--- config.mk ---
export PLATFORM = asap7
export DESIGN_NAME = alu_share_arbiter
export DESIGN_NICKNAME = d
export VERILOG_FILES = /design/src/rtl/alu_share_arbiter.sv
export SDC_FILE = /design/constraint.sdc
export NUM_CORES = 1
export LEC_CHECK = 0
export BUFFER_PORTS_ARGS = -buffer_cell BUFx4_ASAP7_75t_R
export CORE_UTILIZATION = 28
export CORNER = TC
export CTS_BUF_LIST = BUFx4_ASAP7_75t_R
export CTS_CLUSTER_DIAMETER = 40
export DETAILED_ROUTE_END_ITERATION = 10
export SYNTH_ARGS = -nofsm -noshare
export SYNTH_HDL_FRONTEND = slang
export SYNTH_SLANG_ARGS = --single-unit
export TNS_END_PERCENT = 30
--- constraint.sdc ---
# times in ps, capacitances in fF
create_clock -name clk -period 270 [get_ports clk]
set_input_delay 54 -clock clk [delete_from_list [all_inputs] [get_ports clk]]
set_output_delay 54 -clock clk [all_outputs]
set_load 5 [all_outputs]
--- src/rtl/alu_share_arbiter.sv ---
// alu_share_arbiter
// Shares one external combinational 8-bit ALU between two requesters.
// Requests are granted round-robin. The winner's opcode and operands are
// latched, driven to the ALU for HOLD_CYCLES cycles, and then the ALU result
// is captured into that port's result register, with a one-cycle done pulse.
//
// Ports
//   clk, rst_n          clock, asynchronous active-low reset
//   req0/req1           requests, sampled only while idle
//   op0/op1 [4:0]       opcode: bit 4 = class (0 arith, 1 logic), 3:0 = code
//   a0,b0 / a1,b1 [7:0] operands, latched on acceptance
//   gnt0/gnt1           one-cycle pulse after acceptance
//   done0/done1         one-cycle pulse, matching res is valid
//   res0/res1 [7:0]     result registers, held until that port's next done
//   alu_a, alu_b [7:0]  ALU operands (zero outside EXEC)
//   alu_s1 [1:0]        ALU class select
//   alu_s2 [2:0]        ALU arithmetic code
//   alu_s3 [3:0]        ALU logic code
//   alu_o [7:0]         ALU result
//   busy                high whenever not idle
//
// state | meaning
// IDLE  | waiting for a request; arbitration happens here
// EXEC  | latched operands driven to ALU, hold counter running
// RESP  | result captured, owner's done pulse high
module alu_share_arbiter #(
   parameter int HOLD_CYCLES = 1
) (
   input  logic       clk,
   input  logic       rst_n,
   input  logic       req0,
   input  logic       req1,
   input  logic [4:0] op0,
   input  logic [4:0] op1,
   input  logic [7:0] a0,
   input  logic [7:0] b0,
   input  logic [7:0] a1,
   input  logic [7:0] b1,
   output logic       gnt0,
   output logic       gnt1,
   output logic       done0,
   output logic       done1,
   output logic [7:0] res0,
   output logic [7:0] res1,
   output logic [7:0] alu_a,
   output logic [7:0] alu_b,
   output logic [1:0] alu_s1,
   output logic [2:0] alu_s2,
   output logic [3:0] alu_s3,
   input  logic [7:0] alu_o,
   output logic       busy
);

   typedef enum logic [1:0] {IDLE, EXEC, RESP} state_t;

   localparam logic [3:0] HOLD_LOAD = 4'(HOLD_CYCLES - 1);

   state_t     state, state_nxt;
   logic       owner;
   logic       last_srv;
   logic [4:0] op_q;
   logic [7:0] a_q, b_q;
   logic [3:0] cnt;
   logic       cnt_zero;
   logic       accept;
   logic       pick1;

   assign cnt_zero = (cnt == 4'd0);

   always_ff @(posedge clk or negedge rst_n) begin
      if (!rst_n) state <= IDLE;
      else        state <= state_nxt;
   end

   always_comb begin
      state_nxt = state;
      accept    = 1'b0;
      pick1     = 1'b0;
      busy      = 1'b1;
      done0     = 1'b0;
      done1     = 1'b0;
      alu_a     = 8'd0;
      alu_b     = 8'd0;
      alu_s1    = 2'b00;
      alu_s2    = 3'd0;
      alu_s3    = 4'd0;
      case (state)
         IDLE: begin
            busy = 1'b0;
            if (req0 || req1) begin
               accept = 1'b1;
               // On a tie, the port not served last wins.
               pick1     = req1 && (!req0 || !last_srv);
               state_nxt = EXEC;
            end
         end
         EXEC: begin
            alu_a  = a_q;
            alu_b  = b_q;
            alu_s1 = {1'b0, op_q[4]};
            if (op_q[4]) alu_s3 = op_q[3:0];
            else         alu_s2 = op_q[2:0];
            if (cnt_zero) state_nxt = RESP;
         end
         RESP: begin
            done0     = !owner;
            done1     = owner;
            state_nxt = IDLE;
         end
         default: state_nxt = IDLE;
      endcase
   end

   always_ff @(posedge clk or negedge rst_n) begin
      if (!rst_n) begin
         owner    <= 1'b0;
         last_srv <= 1'b1;
         op_q     <= 5'd0;
         a_q      <= 8'd0;
         b_q      <= 8'd0;
         cnt      <= 4'd0;
         res0     <= 8'd0;
         res1     <= 8'd0;
         gnt0     <= 1'b0;
         gnt1     <= 1'b0;
      end else begin
         gnt0 <= accept && !pick1;
         gnt1 <= accept && pick1;
         if (accept) begin
            owner <= pick1;
            op_q  <= pick1 ? op1 : op0;
            a_q   <= pick1 ? a1 : a0;
            b_q   <= pick1 ? b1 : b0;
            cnt   <= HOLD_LOAD;
         end else if (state == EXEC) begin
            if (cnt_zero) begin
               last_srv <= owner;
               if (owner) res1 <= alu_o;
               else       res0 <= alu_o;
            end else begin
               cnt <= cnt - 4'd1;
            end
         end
      end
   end

endmodule
After elaboration in Yosys (flattened, before gate mapping)
Index checks and enable logic that the tools add are counted.
{"block": "totals", "register_bits": 47, "inputBits": 54, "out_inout_bits": 46, "wordCells": 59}
{"block": "op_classes", "addsub": 1, "eq_ne": 5, "mux": 23, "bitwise_logic": 2, "n_reduce_logical": 17}
{"operator": "8-bit 2-to-1 mux", "count": 4}
{"operator": "4-bit 2-to-1 mux", "count": 5}
{"operator": "1-bit 2-to-1 mux", "count": 8}
{"operator": "4-bit AND reduction", "count": 2}
{"operator": "3-bit 2-to-1 mux", "count": 2}
{"operator": "5-bit 2-to-1 mux", "count": 1}
{"operator": "1-bit zero test", "count": 4}
{"operator": "4-bit zero test", "count": 1}
{"operator": "2-bit 2-to-1 mux", "count": 2}
{"operator": "2-bit != test (second input constant)", "count": 2}
{"operator": "2-bit case mux with 2 select lines", "count": 1}
{"operator": "2-bit AND reduction", "count": 2}
{"operator": "4-bit by 1-bit subtractor with 4-bit output (second input constant)", "count": 1}
{"operator": "1-bit logical AND", "count": 3}
{"operator": "3-bit AND reduction", "count": 1}
{"operator": "2-bit by 1-bit equality test with 1-bit output (second input constant)", "count": 1}
{"operator": "2-bit equality test (second input constant)", "count": 1}
{"operator": "2-bit zero test", "count": 1}
{"operator": "1-bit logical OR", "count": 2}
{"operator": "2-bit by 1-bit != test with 1-bit output (second input constant)", "count": 1}
{"operator": "1-bit inverter", "count": 2}
{"operator": "2-bit nonzero test", "count": 1}

Longest topological paths before layout
Gate-level depths: netlist (run 1).
{"block": "depth", "depth_word": 7, "ltp_mapped": 7, "depth_no_buf": 4}

Worst setup path before layout (run 1)
OpenSTA, ideal clock, no wires.
{"block": "synth_timing", "path_type": "register -> output", "startpoint": "reg state[0]", "endpoint": "out alu_a[0]", "arrival_time_ps": 223.9, "required_time_ps": 216.0, "path_slack_ps": -7.9, "stages_incl_launch_ff": 5, "path_buffers": 1, "path_cell_list": "DFFASRHQNx1 > INVx1 > NAND2x1 > BUFx3 > NOR2x1"}
{"block": "synth_between", "elab_chain_cells": 2}
{"element": "from (decl)", "line_no": "58", "text": "state_t state, state_nxt;"}
{"element": "from (signal assigned)", "line_no": "72", "text": "else state <= state_nxt;"}
{"element": "2-bit by 1-bit equality test with 1-bit output", "line_no": "87", "text": "case (state)"}
{"element": "8-bit 2-to-1 mux", "line_no": "87"}
{"element": "to (decl)", "line_no": "45", "text": "output logic [7:0] alu_a,"}
Every way passes these cells.

Worst setup path after layout (run 1)
{"block": "layout_timing", "startpoint": "reg state[1]", "endpoint": "out alu_s1[0]"}
{"block": "layout_between", "elab_chain_cells": 2}
{"element": "2-bit by 1-bit equality test with 1-bit output", "line_no": "87"}
{"element": "1-bit 2-to-1 mux", "line_no": "87"}
{"element": "to (decl)", "line_no": "47", "text": "output logic [1:0] alu_s1,"}
Every way passes these cells.

==> results of run 1 <==
==> path summary, 6_finish.rpt <==
check                           startpoint         to  slack, ps  cells past startpoint
worst max-delay path              state[1]  alu_s1[0]        -25                      5
worst min-delay path                 rst_n    res0[5]          9                      1
worst max register to register    state[1]     a_q[2]          6                      7
worst min register to register      cnt[3]     cnt[3]         64                      1
max in group asynchronous            rst_n   last_srv        192                      1
min in group clk                     a0[5]     a_q[5]         23                      2
==> cells by family after synthesis <==
logic type                Yosys count  synth area share
xor gates and xnor gates            1           0.00463
DFF                                47             0.515
AOI/OAI and AO/OA                  49             0.175
buffers and inverters              42            0.0985
other                               2           0.00253
and+or+nand+nor                    78             0.205
==> area by class of cell <==
| class | count | area (sq um) |
|---|---|---|
| timing repair buffer | 114 | 13.0 |
| multi-input combinational | 128 | 13.6 |
| fill | 622 | 68.9 |
| clock inverter | 2 | 0.160 |
| clock buffer | 5 | 0.510 |
| tie | 48 | 2.10 |
| tap | 80 | 2.33 |
| sequential | 47 | 17.8 |
| inverter | 27 | 1.24 |
==> cells in the final DEF, fill, tap and decap left out, types with 2 or more instances in the layout <==
cell / count
AO21x1: 2
AND3x1: 4
BUFx4: 76
BUFx3: 9
NAND2x2: 3
NAND2x1: 17
AO221x1: 21
BUFx6f: 33
OA211x2: 2
AND4x1: 2
AND2x4: 2
NOR2x1: 44
INVx3: 2
AOI21x1: 3
OR5x1: 2
INVx2: 2
OA21x2: 19
DFFASRHQNx1: 47
TIEHIx1: 47
INVx1: 24
==> sequential cells by signal (all words and copies together), names as in the netlist <==
| name | cells |
|---|---|
| res1 | 8 |
| cnt | 4 |
| state | 2 |
| owner | 1 |
| gnt1 | 1 |
| gnt0 | 1 |
| b_q | 8 |
| a_q | 8 |
| res0 | 8 |
| op_q | 5 |
| last_srv | 1 |
==> routing by layer <==
metal | track usage | vias to the layer above
M5 | 0.0282 | 0
M2 | 0.124 | 1391
M7 | 0 | -
M3 | 0.103 | 165
M1 | - | 978
M6 | 0 | 0
M4 | 0.0328 | 54
==> where the power goes <==
part           switching, mW  total (mW)  internal, mW
Clock                 0.0675       0.105        0.0372
Combinational          0.414       0.811         0.397
Sequential            0.0821       0.425         0.343
Total                  0.564        1.34         0.777
==> repair_timing <==
item / CTS / global route
gates resized for setup: 62 / 2
setup buffers: 7 / 0
hold buffers: 0 / 0
gates cloned: 1 / 0
setup endpoints to repair: 27 / 32
pin swaps: 2 / 1
==> stage by stage <==
step	setup TNS [ps]	instance area [sq um]	setup slack, ps	utilization
after floorplan	0	36.7	8.98	-
after global placement	0	47.7	5.68	0.399
after detailed placement	0	47.7	0.749	0.399
after CTS	-472	50.6	-22.6	0.423
after global routing	-758	50.7	-34.1	0.424
final	-526	50.7	-25.0	0.424
==> impl_metrics.env, run 1 <==
export IMPL_ys_flop_type="DFFASRHQNx1"
export IMPL_clock_skew_ps=3.64
export IMPL_yosysMostFrequentCell="DFFASRHQNx1"
export IMPL_hold_violations=0
export IMPL_synth_seq_area_share=0.515
export IMPL_firstDrtPassIters=4
export IMPL_vias_per_cell=5.74
export IMPL_cpPeakStageDelay_ps=64
export IMPL_drive_above_1_share=0.412
export IMPL_wire_per_inst_um=1.77
export IMPL_crit_chain="BUFx3 > INVx3 > OR3x2 > INVx1 > BUFx4f"
export IMPL_cts_root_buf="BUFx4"
export IMPL_p_per_area_nw_per_um2=26500
export IMPL_drc_errors=0
export IMPL_end_kind="output pin"
export IMPL_setup_slack_ps=-25.0
export IMPL_fmax_ghz=3.39
export IMPL_m3_wirelength_um=351
export IMPL_wl_um=798
export IMPL_vias=2588
export IMPL_synthCells=219
export IMPL_cts_tree="done"
export IMPL_synth_area_sq_um=34.6
export IMPL_synth_top_area_frac=0.515
export IMPL_fin_crit_ps=295
export IMPL_rsz0062_at_grt="yes"
export IMPL_grt_overflow_total=0
export IMPL_crit_slowest_cell="DFFASRHQNx1"
export IMPL_holdWs_ps=9.25
export IMPL_die_area_sq_um=172
export IMPL_initial_core_util=0.290
export IMPL_synth_commonest_cells="DFFASRHQNx1 (47), NOR2x1 (45), INVx1 (26)"
export IMPL_fin_crit_sh=1.09
export IMPL_start_kind="register"
export IMPL_clk_latency_ps=58
export IMPL_grt_pass1_vias=2626
export IMPL_wl_m2_um=302
export IMPL_ys_types=27
export IMPL_drt_iter0_drc=87
export IMPL_hold_path_class="in -> async"
export IMPL_path_buf_inv=4
export IMPL_avgSynthCellArea_sq_um=0.158
export IMPL_core_rowCount=40
export IMPL_core_area_sq_um=120
export IMPL_violations="setup timing"
export IMPL_synth_seq_cells=47
export IMPL_fin_cells=451
export IMPL_required_ps=216
export IMPL_crit_type="reg -> out"
export IMPL_gp_congestion=0.556
export IMPL_grt_pass1_wl_um=1310
export IMPL_finalNetCount=425
export IMPL_drv_cap=0
export IMPL_cp_arrival_ps=241
export IMPL_grt_max_degree=48
export IMPL_synth_area_leader_cell="DFFASRHQNx1"
export IMPL_placedCellCount=436
export IMPL_antenna_cells=0
export IMPL_leakagePower_nw=39.6
export IMPL_clkSinkCount=47
export IMPL_maxUsedRoutingLayer="M5"
export IMPL_pin_count=100
export IMPL_path_clk_slew_ps=27
export IMPL_maxSlewViolCount=0
export IMPL_ys_async_sr_fraction=1.00
export IMPL_tightest_slew_ps=126
export IMPL_clk_path_buf_depth=2
export IMPL_htreeDepth=2
export IMPL_yosys_warnings=1
export IMPL_maxSlewHeadroom=0.607
export IMPL_grt_total_usage=0.0580
export IMPL_dp_final_hpwl_um=572
export IMPL_dr_wl_m4_um=88
export IMPL_fp_dieW_um=13.1
export IMPL_status="complete, but fails checks"
export IMPL_cts_buffers=5
export IMPL_area_delta_synth_final_pct=46.4
export IMPL_synthTopCellsByArea="DFFASRHQNx1 (51%), NOR2x1 (11%), AO221x1 (8.8%)"
export IMPL_finalPower_mw=1.34
export IMPL_irDropWorstVdd_mv=7.91
export IMPL_path_delay_family="buffers and inverters"
export IMPL_cp_max_fo=5
export IMPL_port_buffers=98
export IMPL_die_y_um=13.1
export IMPL_finalSetupViolations=25
export IMPL_ant_nets=0
(Power assumes the default switching activity.)
==> run 2: changes to the inputs <==
BUFFER_PORTS_ARGS = default   (was -buffer_cell BUFx4_ASAP7_75t_R)
DONT_BUFFER_PORTS = 1   (was default)
==> run 2 against run 1 <==
Compared with the run above:
- the run still ends with setup timing unresolved
- combinational power fell by 17%
- register-to-register slack barely moved
- critical path depth fell by 1
- utilization fell by 4.9 points
- critical path type unchanged
- critical endpoint is now alu_a[2]
- largest power group unchanged
==> impl_metrics.env, run 2 (synthesis results as in run 1) <==
export IMPL_fin_crit_sh=1.12
export IMPL_hold_path_class="in -> reg"
export IMPL_cp_max_fo=8
export IMPL_firstDrtPassIters=4
export IMPL_area_delta_synth_final_pct=29.6
export IMPL_vias_per_cell=6.14
export IMPL_cts_root_buf="BUFx4"
export IMPL_grtUsagem3=0.0988
export IMPL_fp_dieW_um=13.1
export IMPL_grt_pass1_wl_um=1240
export IMPL_tightest_slew_ps=214
export IMPL_wl_m2_um=309
export IMPL_drt_iter0_drc=66
export IMPL_leakagePower_nw=28.3
export IMPL_pre_cts_ws_ps=19.9
export IMPL_wl_um=816
export IMPL_clk_path_buf_depth=2
export IMPL_grt_total_usage=0.0563
export IMPL_wire_per_inst_um=1.94
export IMPL_final_common_cell="BUFx2"
export IMPL_path_clk_slew_ps=28
export IMPL_violations="setup timing"
export IMPL_dpl_cell_area_sq_um=39.4
export IMPL_dp_final_hpwl_um=553
export IMPL_p_per_area_nw_per_um2=27000
export IMPL_end_kind="output pin"
export IMPL_hold_violations=0
export IMPL_crit_type="reg -> out"
export IMPL_pin_count=100
export IMPL_core_rowCount=40
export IMPL_grt_max_degree=48
export IMPL_use_m2=0.118
export IMPL_die_area_sq_um=172
export IMPL_start_kind="register"
export IMPL_dr_wl_m4_um=95
export IMPL_gp_congestion=0.541
export IMPL_drive_above_1_share=0.374
export IMPL_finalNetCount=394
export IMPL_drv_cap=0
export IMPL_cts_buffers=5
export IMPL_top_usage_layer="M2"
export IMPL_stdcell_area_sq_um=44.9
export IMPL_use_m4=0.0344
export IMPL_core_area_sq_um=120
export IMPL_status="complete, but fails checks"
export IMPL_fillers=570
export IMPL_ff_latch_area_sq_um=17.8
export IMPL_cts_tree="done"
export IMPL_maxSlewViolCount=0
export IMPL_initial_core_util=0.290
export IMPL_final_cell_mix="BUFx2 (51), DFFASRHQNx1 (47), TIEHIx1 (47)"
export IMPL_htreeDepth=2
export IMPL_clk_latency_ps=59
export IMPL_port_buffers=0
export IMPL_irDropWorstVdd_mv=8.21
export IMPL_rsz0062_at_grt="yes"
export IMPL_vias=2580
export IMPL_fin_crit_ps=303
export IMPL_grt_overflow_total=0
export IMPL_multi_input_area_sq_um=13.9
export IMPL_clock_skew_ps=3.25
export IMPL_die_y_um=13.1
export IMPL_grt_pass1_vias=2506
export IMPL_cp_arrival_ps=249
export IMPL_m3_wirelength_um=355
export IMPL_antenna_cells=0
export IMPL_maxSlewHeadroom=0.331
export IMPL_setup_slack_ps=-33.3
export IMPL_ant_nets=0
export IMPL_finalSetupViolations=25
export IMPL_fmax_ghz=3.30
export IMPL_clkSinkCount=47
export IMPL_drc_errors=0
export IMPL_required_ps=216
==> run 2: power breakdown <==
group          total [mW]  internal [mW]  switching, mW
Sequential          0.430          0.343         0.0869
Clock               0.108         0.0372         0.0706
Combinational       0.674          0.280          0.394
==> run 2: area by class of cell <==
| class | count | share of cell area |
|---|---|---|
| tap | 80 | 0.0520 |
| clock inverter | 2 | 0.00357 |
| multi-input combinational | 128 | 0.310 |
| clock buffer | 5 | 0.0114 |
| inverter | 27 | 0.0283 |
| sequential | 47 | 0.397 |
| tie | 48 | 0.0468 |
| timing repair buffer | 83 | 0.151 |
==> run 2: what timing repair did <==
item,in CTS,in global routing
endpoints found under the setup margin,27,41
resized for setup,15,4
hold buffers,49,2
pin swaps,3,11
setup buffers,3,1
hold endpoints to repair,84,2
==> run 2: layer usage <==
metal	vias to the layer above	part of all wire
M1	916	-
M2	1403	0.38
M3	198	0.44
M4	61	0.12
M5	2	0.067
M6	0	0
M7	-	0
==> run 2: path summary, 6_finish.rpt <==
check	startpoint	to	slack, ps	cells past startpoint
max in group asynchronous	rst_n	last_srv	149	1
max	state[1]	alu_a[2]	-33	4
min reg2reg	cnt[3]	cnt[3]	65	1
min	op0[2]	op_q[2]	14	2
max reg2reg	state[1]	b_q[7]	6	4
min in group asynchronous	rst_n	res1[6]	34	1
==> run 2: per-stage QoR <==
step                      hold slack [ps]  total power, mW  TNS [ps]  std cells   util
after CTS                          0.0567             1.21      -745        417  0.372
after global routing                 10.8             1.26      -966        420  0.375
after detailed placement             33.7             1.06         0        358  0.330
after global placement               33.6             1.06         0        358  0.330
after floorplan                      27.3             1.00         0        265      -
final                                13.6             1.21      -695        420  0.375
==> run 2: critical path, stage by stage (launching register included) <==
cell         delay, ps
DFFASRHQNx1         84
NAND2x2             36
BUFx6f              30
NOR2x1              12
BUFx3               26
==> run 3: changes to the inputs <==
PLACE_DENSITY = 0.46   (was default)
==> run 3 against run 2 <==
Compared with the run above:
- the flow still finishes with violations (setup timing)
- sequential power about the same
- via count down 3.1%
- global-route usage down 0.14 points
- worst setup slack better by 11 ps
- sequential share of layout area up 0.14 points
==> impl_metrics.env, run 3 (synthesis results as in run 1) <==
export IMPL_grt_overflow_total=0
export IMPL_tns_ps=-467
export IMPL_r2r_end="a_q[5]"
export IMPL_r2r_start="state[0]"
export IMPL_cp_max_fo=5
export IMPL_combPwrFrac=0.556
export IMPL_post_route_util=0.374
export IMPL_grt_max_degree=48
export IMPL_core_rowCount=40
export IMPL_grt_pass1_wl_um=1220
export IMPL_path_clk_slew_ps=26
export IMPL_p_clk_frac=0.089
export IMPL_wire_per_inst_um=1.83
export IMPL_grt_total_usage=0.0548
export IMPL_finalSetupViolations=25
export IMPL_cts_root_buf="BUFx4"
export IMPL_dr_wl_m4_um=61
export IMPL_end_kind="output pin"
export IMPL_dp_final_hpwl_um=516
export IMPL_cp_arrival_ps=238
export IMPL_hold_path_class="in -> reg"
export IMPL_rsz0062_at_grt="yes"
export IMPL_fillers=581
export IMPL_drc_errors=0
export IMPL_fmax_ghz=3.42
export IMPL_required_ps=216
export IMPL_min_from="op1[4]"
export IMPL_clk_path_buf_depth=2
export IMPL_cts_tree="done"
export IMPL_port_buffers=0
export IMPL_finalPower_mw=1.21
export IMPL_power_frac_seq=0.355
export IMPL_swShare=0.451
export IMPL_clock_skew_ps=3.09
export IMPL_r2r_slack_ps=9
export IMPL_final_cell_mix="BUFx2 (49), DFFASRHQNx1 (47), TIEHIx1 (47)"
export IMPL_die_area_sq_um=172
export IMPL_p_per_area_nw_per_um2=27100
export IMPL_antenna_cells=0
export IMPL_htreeDepth=2
export IMPL_final_common_cell="BUFx2"
export IMPL_pin_count=100
export IMPL_vias=2500
export IMPL_cts_buffers=5
export IMPL_gp_congestion=0.531
export IMPL_grt_pass1_vias=2444
export IMPL_initial_core_util=0.290
export IMPL_clk_latency_ps=58
export IMPL_fin_crit_ps=292
export IMPL_crit_type="reg -> out"
export IMPL_setup_slack_ps=-22.1
export IMPL_start_kind="register"
export IMPL_violations="setup timing"
export IMPL_drt_iter0_drc=77
export IMPL_internal_power_mw=0.664
export IMPL_hold_violations=0
export IMPL_irDropWorstVdd_mv=6.68
export IMPL_worstHoldEndpoint="op_q[4]"
export IMPL_firstDrtPassIters=2
export IMPL_vias_per_cell=5.98
export IMPL_leakagePower_nw=28.1
export IMPL_m3_wirelength_um=357
export IMPL_core_area_sq_um=120
export IMPL_area_delta_synth_final_pct=29.1
export IMPL_drive_above_1_share=0.376
export IMPL_critPathLaunch="state[0]"
export IMPL_drv_cap=0
export IMPL_p_sw_mw=0.547
export IMPL_fp_dieW_um=13.1
export IMPL_status="complete, but fails checks"
export IMPL_finalNetCount=392
export IMPL_clkSinkCount=47
export IMPL_r2r_cells=7
export IMPL_maxSlewViolCount=0
export IMPL_maxSlewHeadroom=0.348
export IMPL_die_y_um=13.1
export IMPL_wl_m2_um=295
export IMPL_fin_crit_sh=1.08
export IMPL_tightest_slew_ps=209
export IMPL_holdWs_ps=2.84
export IMPL_ant_nets=0
export IMPL_hold_depth=1
export IMPL_wl_um=767
## run 3: cell count changes in the layout (fill, tap and decap cells not counted), moves of 2 or more
| cell | change |
|---|---|
| INVx2 | +2 |
| AND3x4 | -2 |
| BUFx2 | -2 |
| NOR2x2 | +2 |
| AND3x1 | +2 |
| NOR2x1 | -2 |
## run 3: how the worst max path moves through the flow
stage	slack, ps	to	depth (start not counted)
final	-22	alu_s3[2]	3
after global routing	-30	alu_b[0]	5
after CTS	-19	alu_a[7]	5
after detailed placement	7	alu_b[5]	3
after global placement	9	alu_a[4]	3
after floorplan	9	alu_a[0]	4
## run 3: layer usage
layer	share of wire	vias up	track usage
M2	0.38	1366	0.112
M1	-	912	-
M7	0	-	0
M4	0.080	62	0.0242
M3	0.47	160	0.105
M5	0.069	0	0.0301
M6	0	0	0
## run 3: power groups by stage
| stage | Sequential (mW) | Combinational [mW] | Clock [mW] |
|---|---|---|---|
| global placement | 0.434 | 0.610 | 0 |
| global route | 0.438 | 0.705 | 0.118 |
| finish | 0.430 | 0.673 | 0.108 |
| detailed placement | 0.433 | 0.609 | 0 |
| floorplan | 0.429 | 0.574 | 0 |
| CTS | 0.431 | 0.675 | 0.112 |
## run 3: cell type report
class / instances / area (sq um) / share of cell area
Inverter: 27 / 1.27 / 0.0284
Multi-Input combinational cell: 128 / 13.9 / 0.310
Sequential cell: 47 / 17.8 / 0.398
Clock inverter: 1 / 0.0729 / 0.00163
Timing Repair Buffer: 81 / 6.66 / 0.149
Clock buffer: 6 / 0.612 / 0.0137
Tap cell: 80 / 2.33 / 0.0522
Tie cell: 48 / 2.10 / 0.0470
## run 3: through the flow
step                setup WS, ps  instance area [sq um]  std cells
floorplan                   8.98                   36.7        265
global placement            9.42                   39.1        355
detailed placement          6.94                   39.1        355
CTS                        -19.1                   44.1        410
global route               -29.8                   44.7        418
finish                     -22.1                   44.7        418
## run 3: worst max-delay path, cell delays in order (launching register included)
cell and delay [ps]:
DFFASRHQNx1 68, BUFx3 27, OR3x2 55, NOR2x2 28
## run 3: what timing repair did
item / in CTS / in global routing
resized for setup: 17 / 1
hold buffers: 41 / 8
setup endpoints to repair: 27 / 25
hold endpoints to repair: 84 / 8
setup buffers: 6 / 0
pin swaps: 3 / 0
gates cloned: 1 / 0
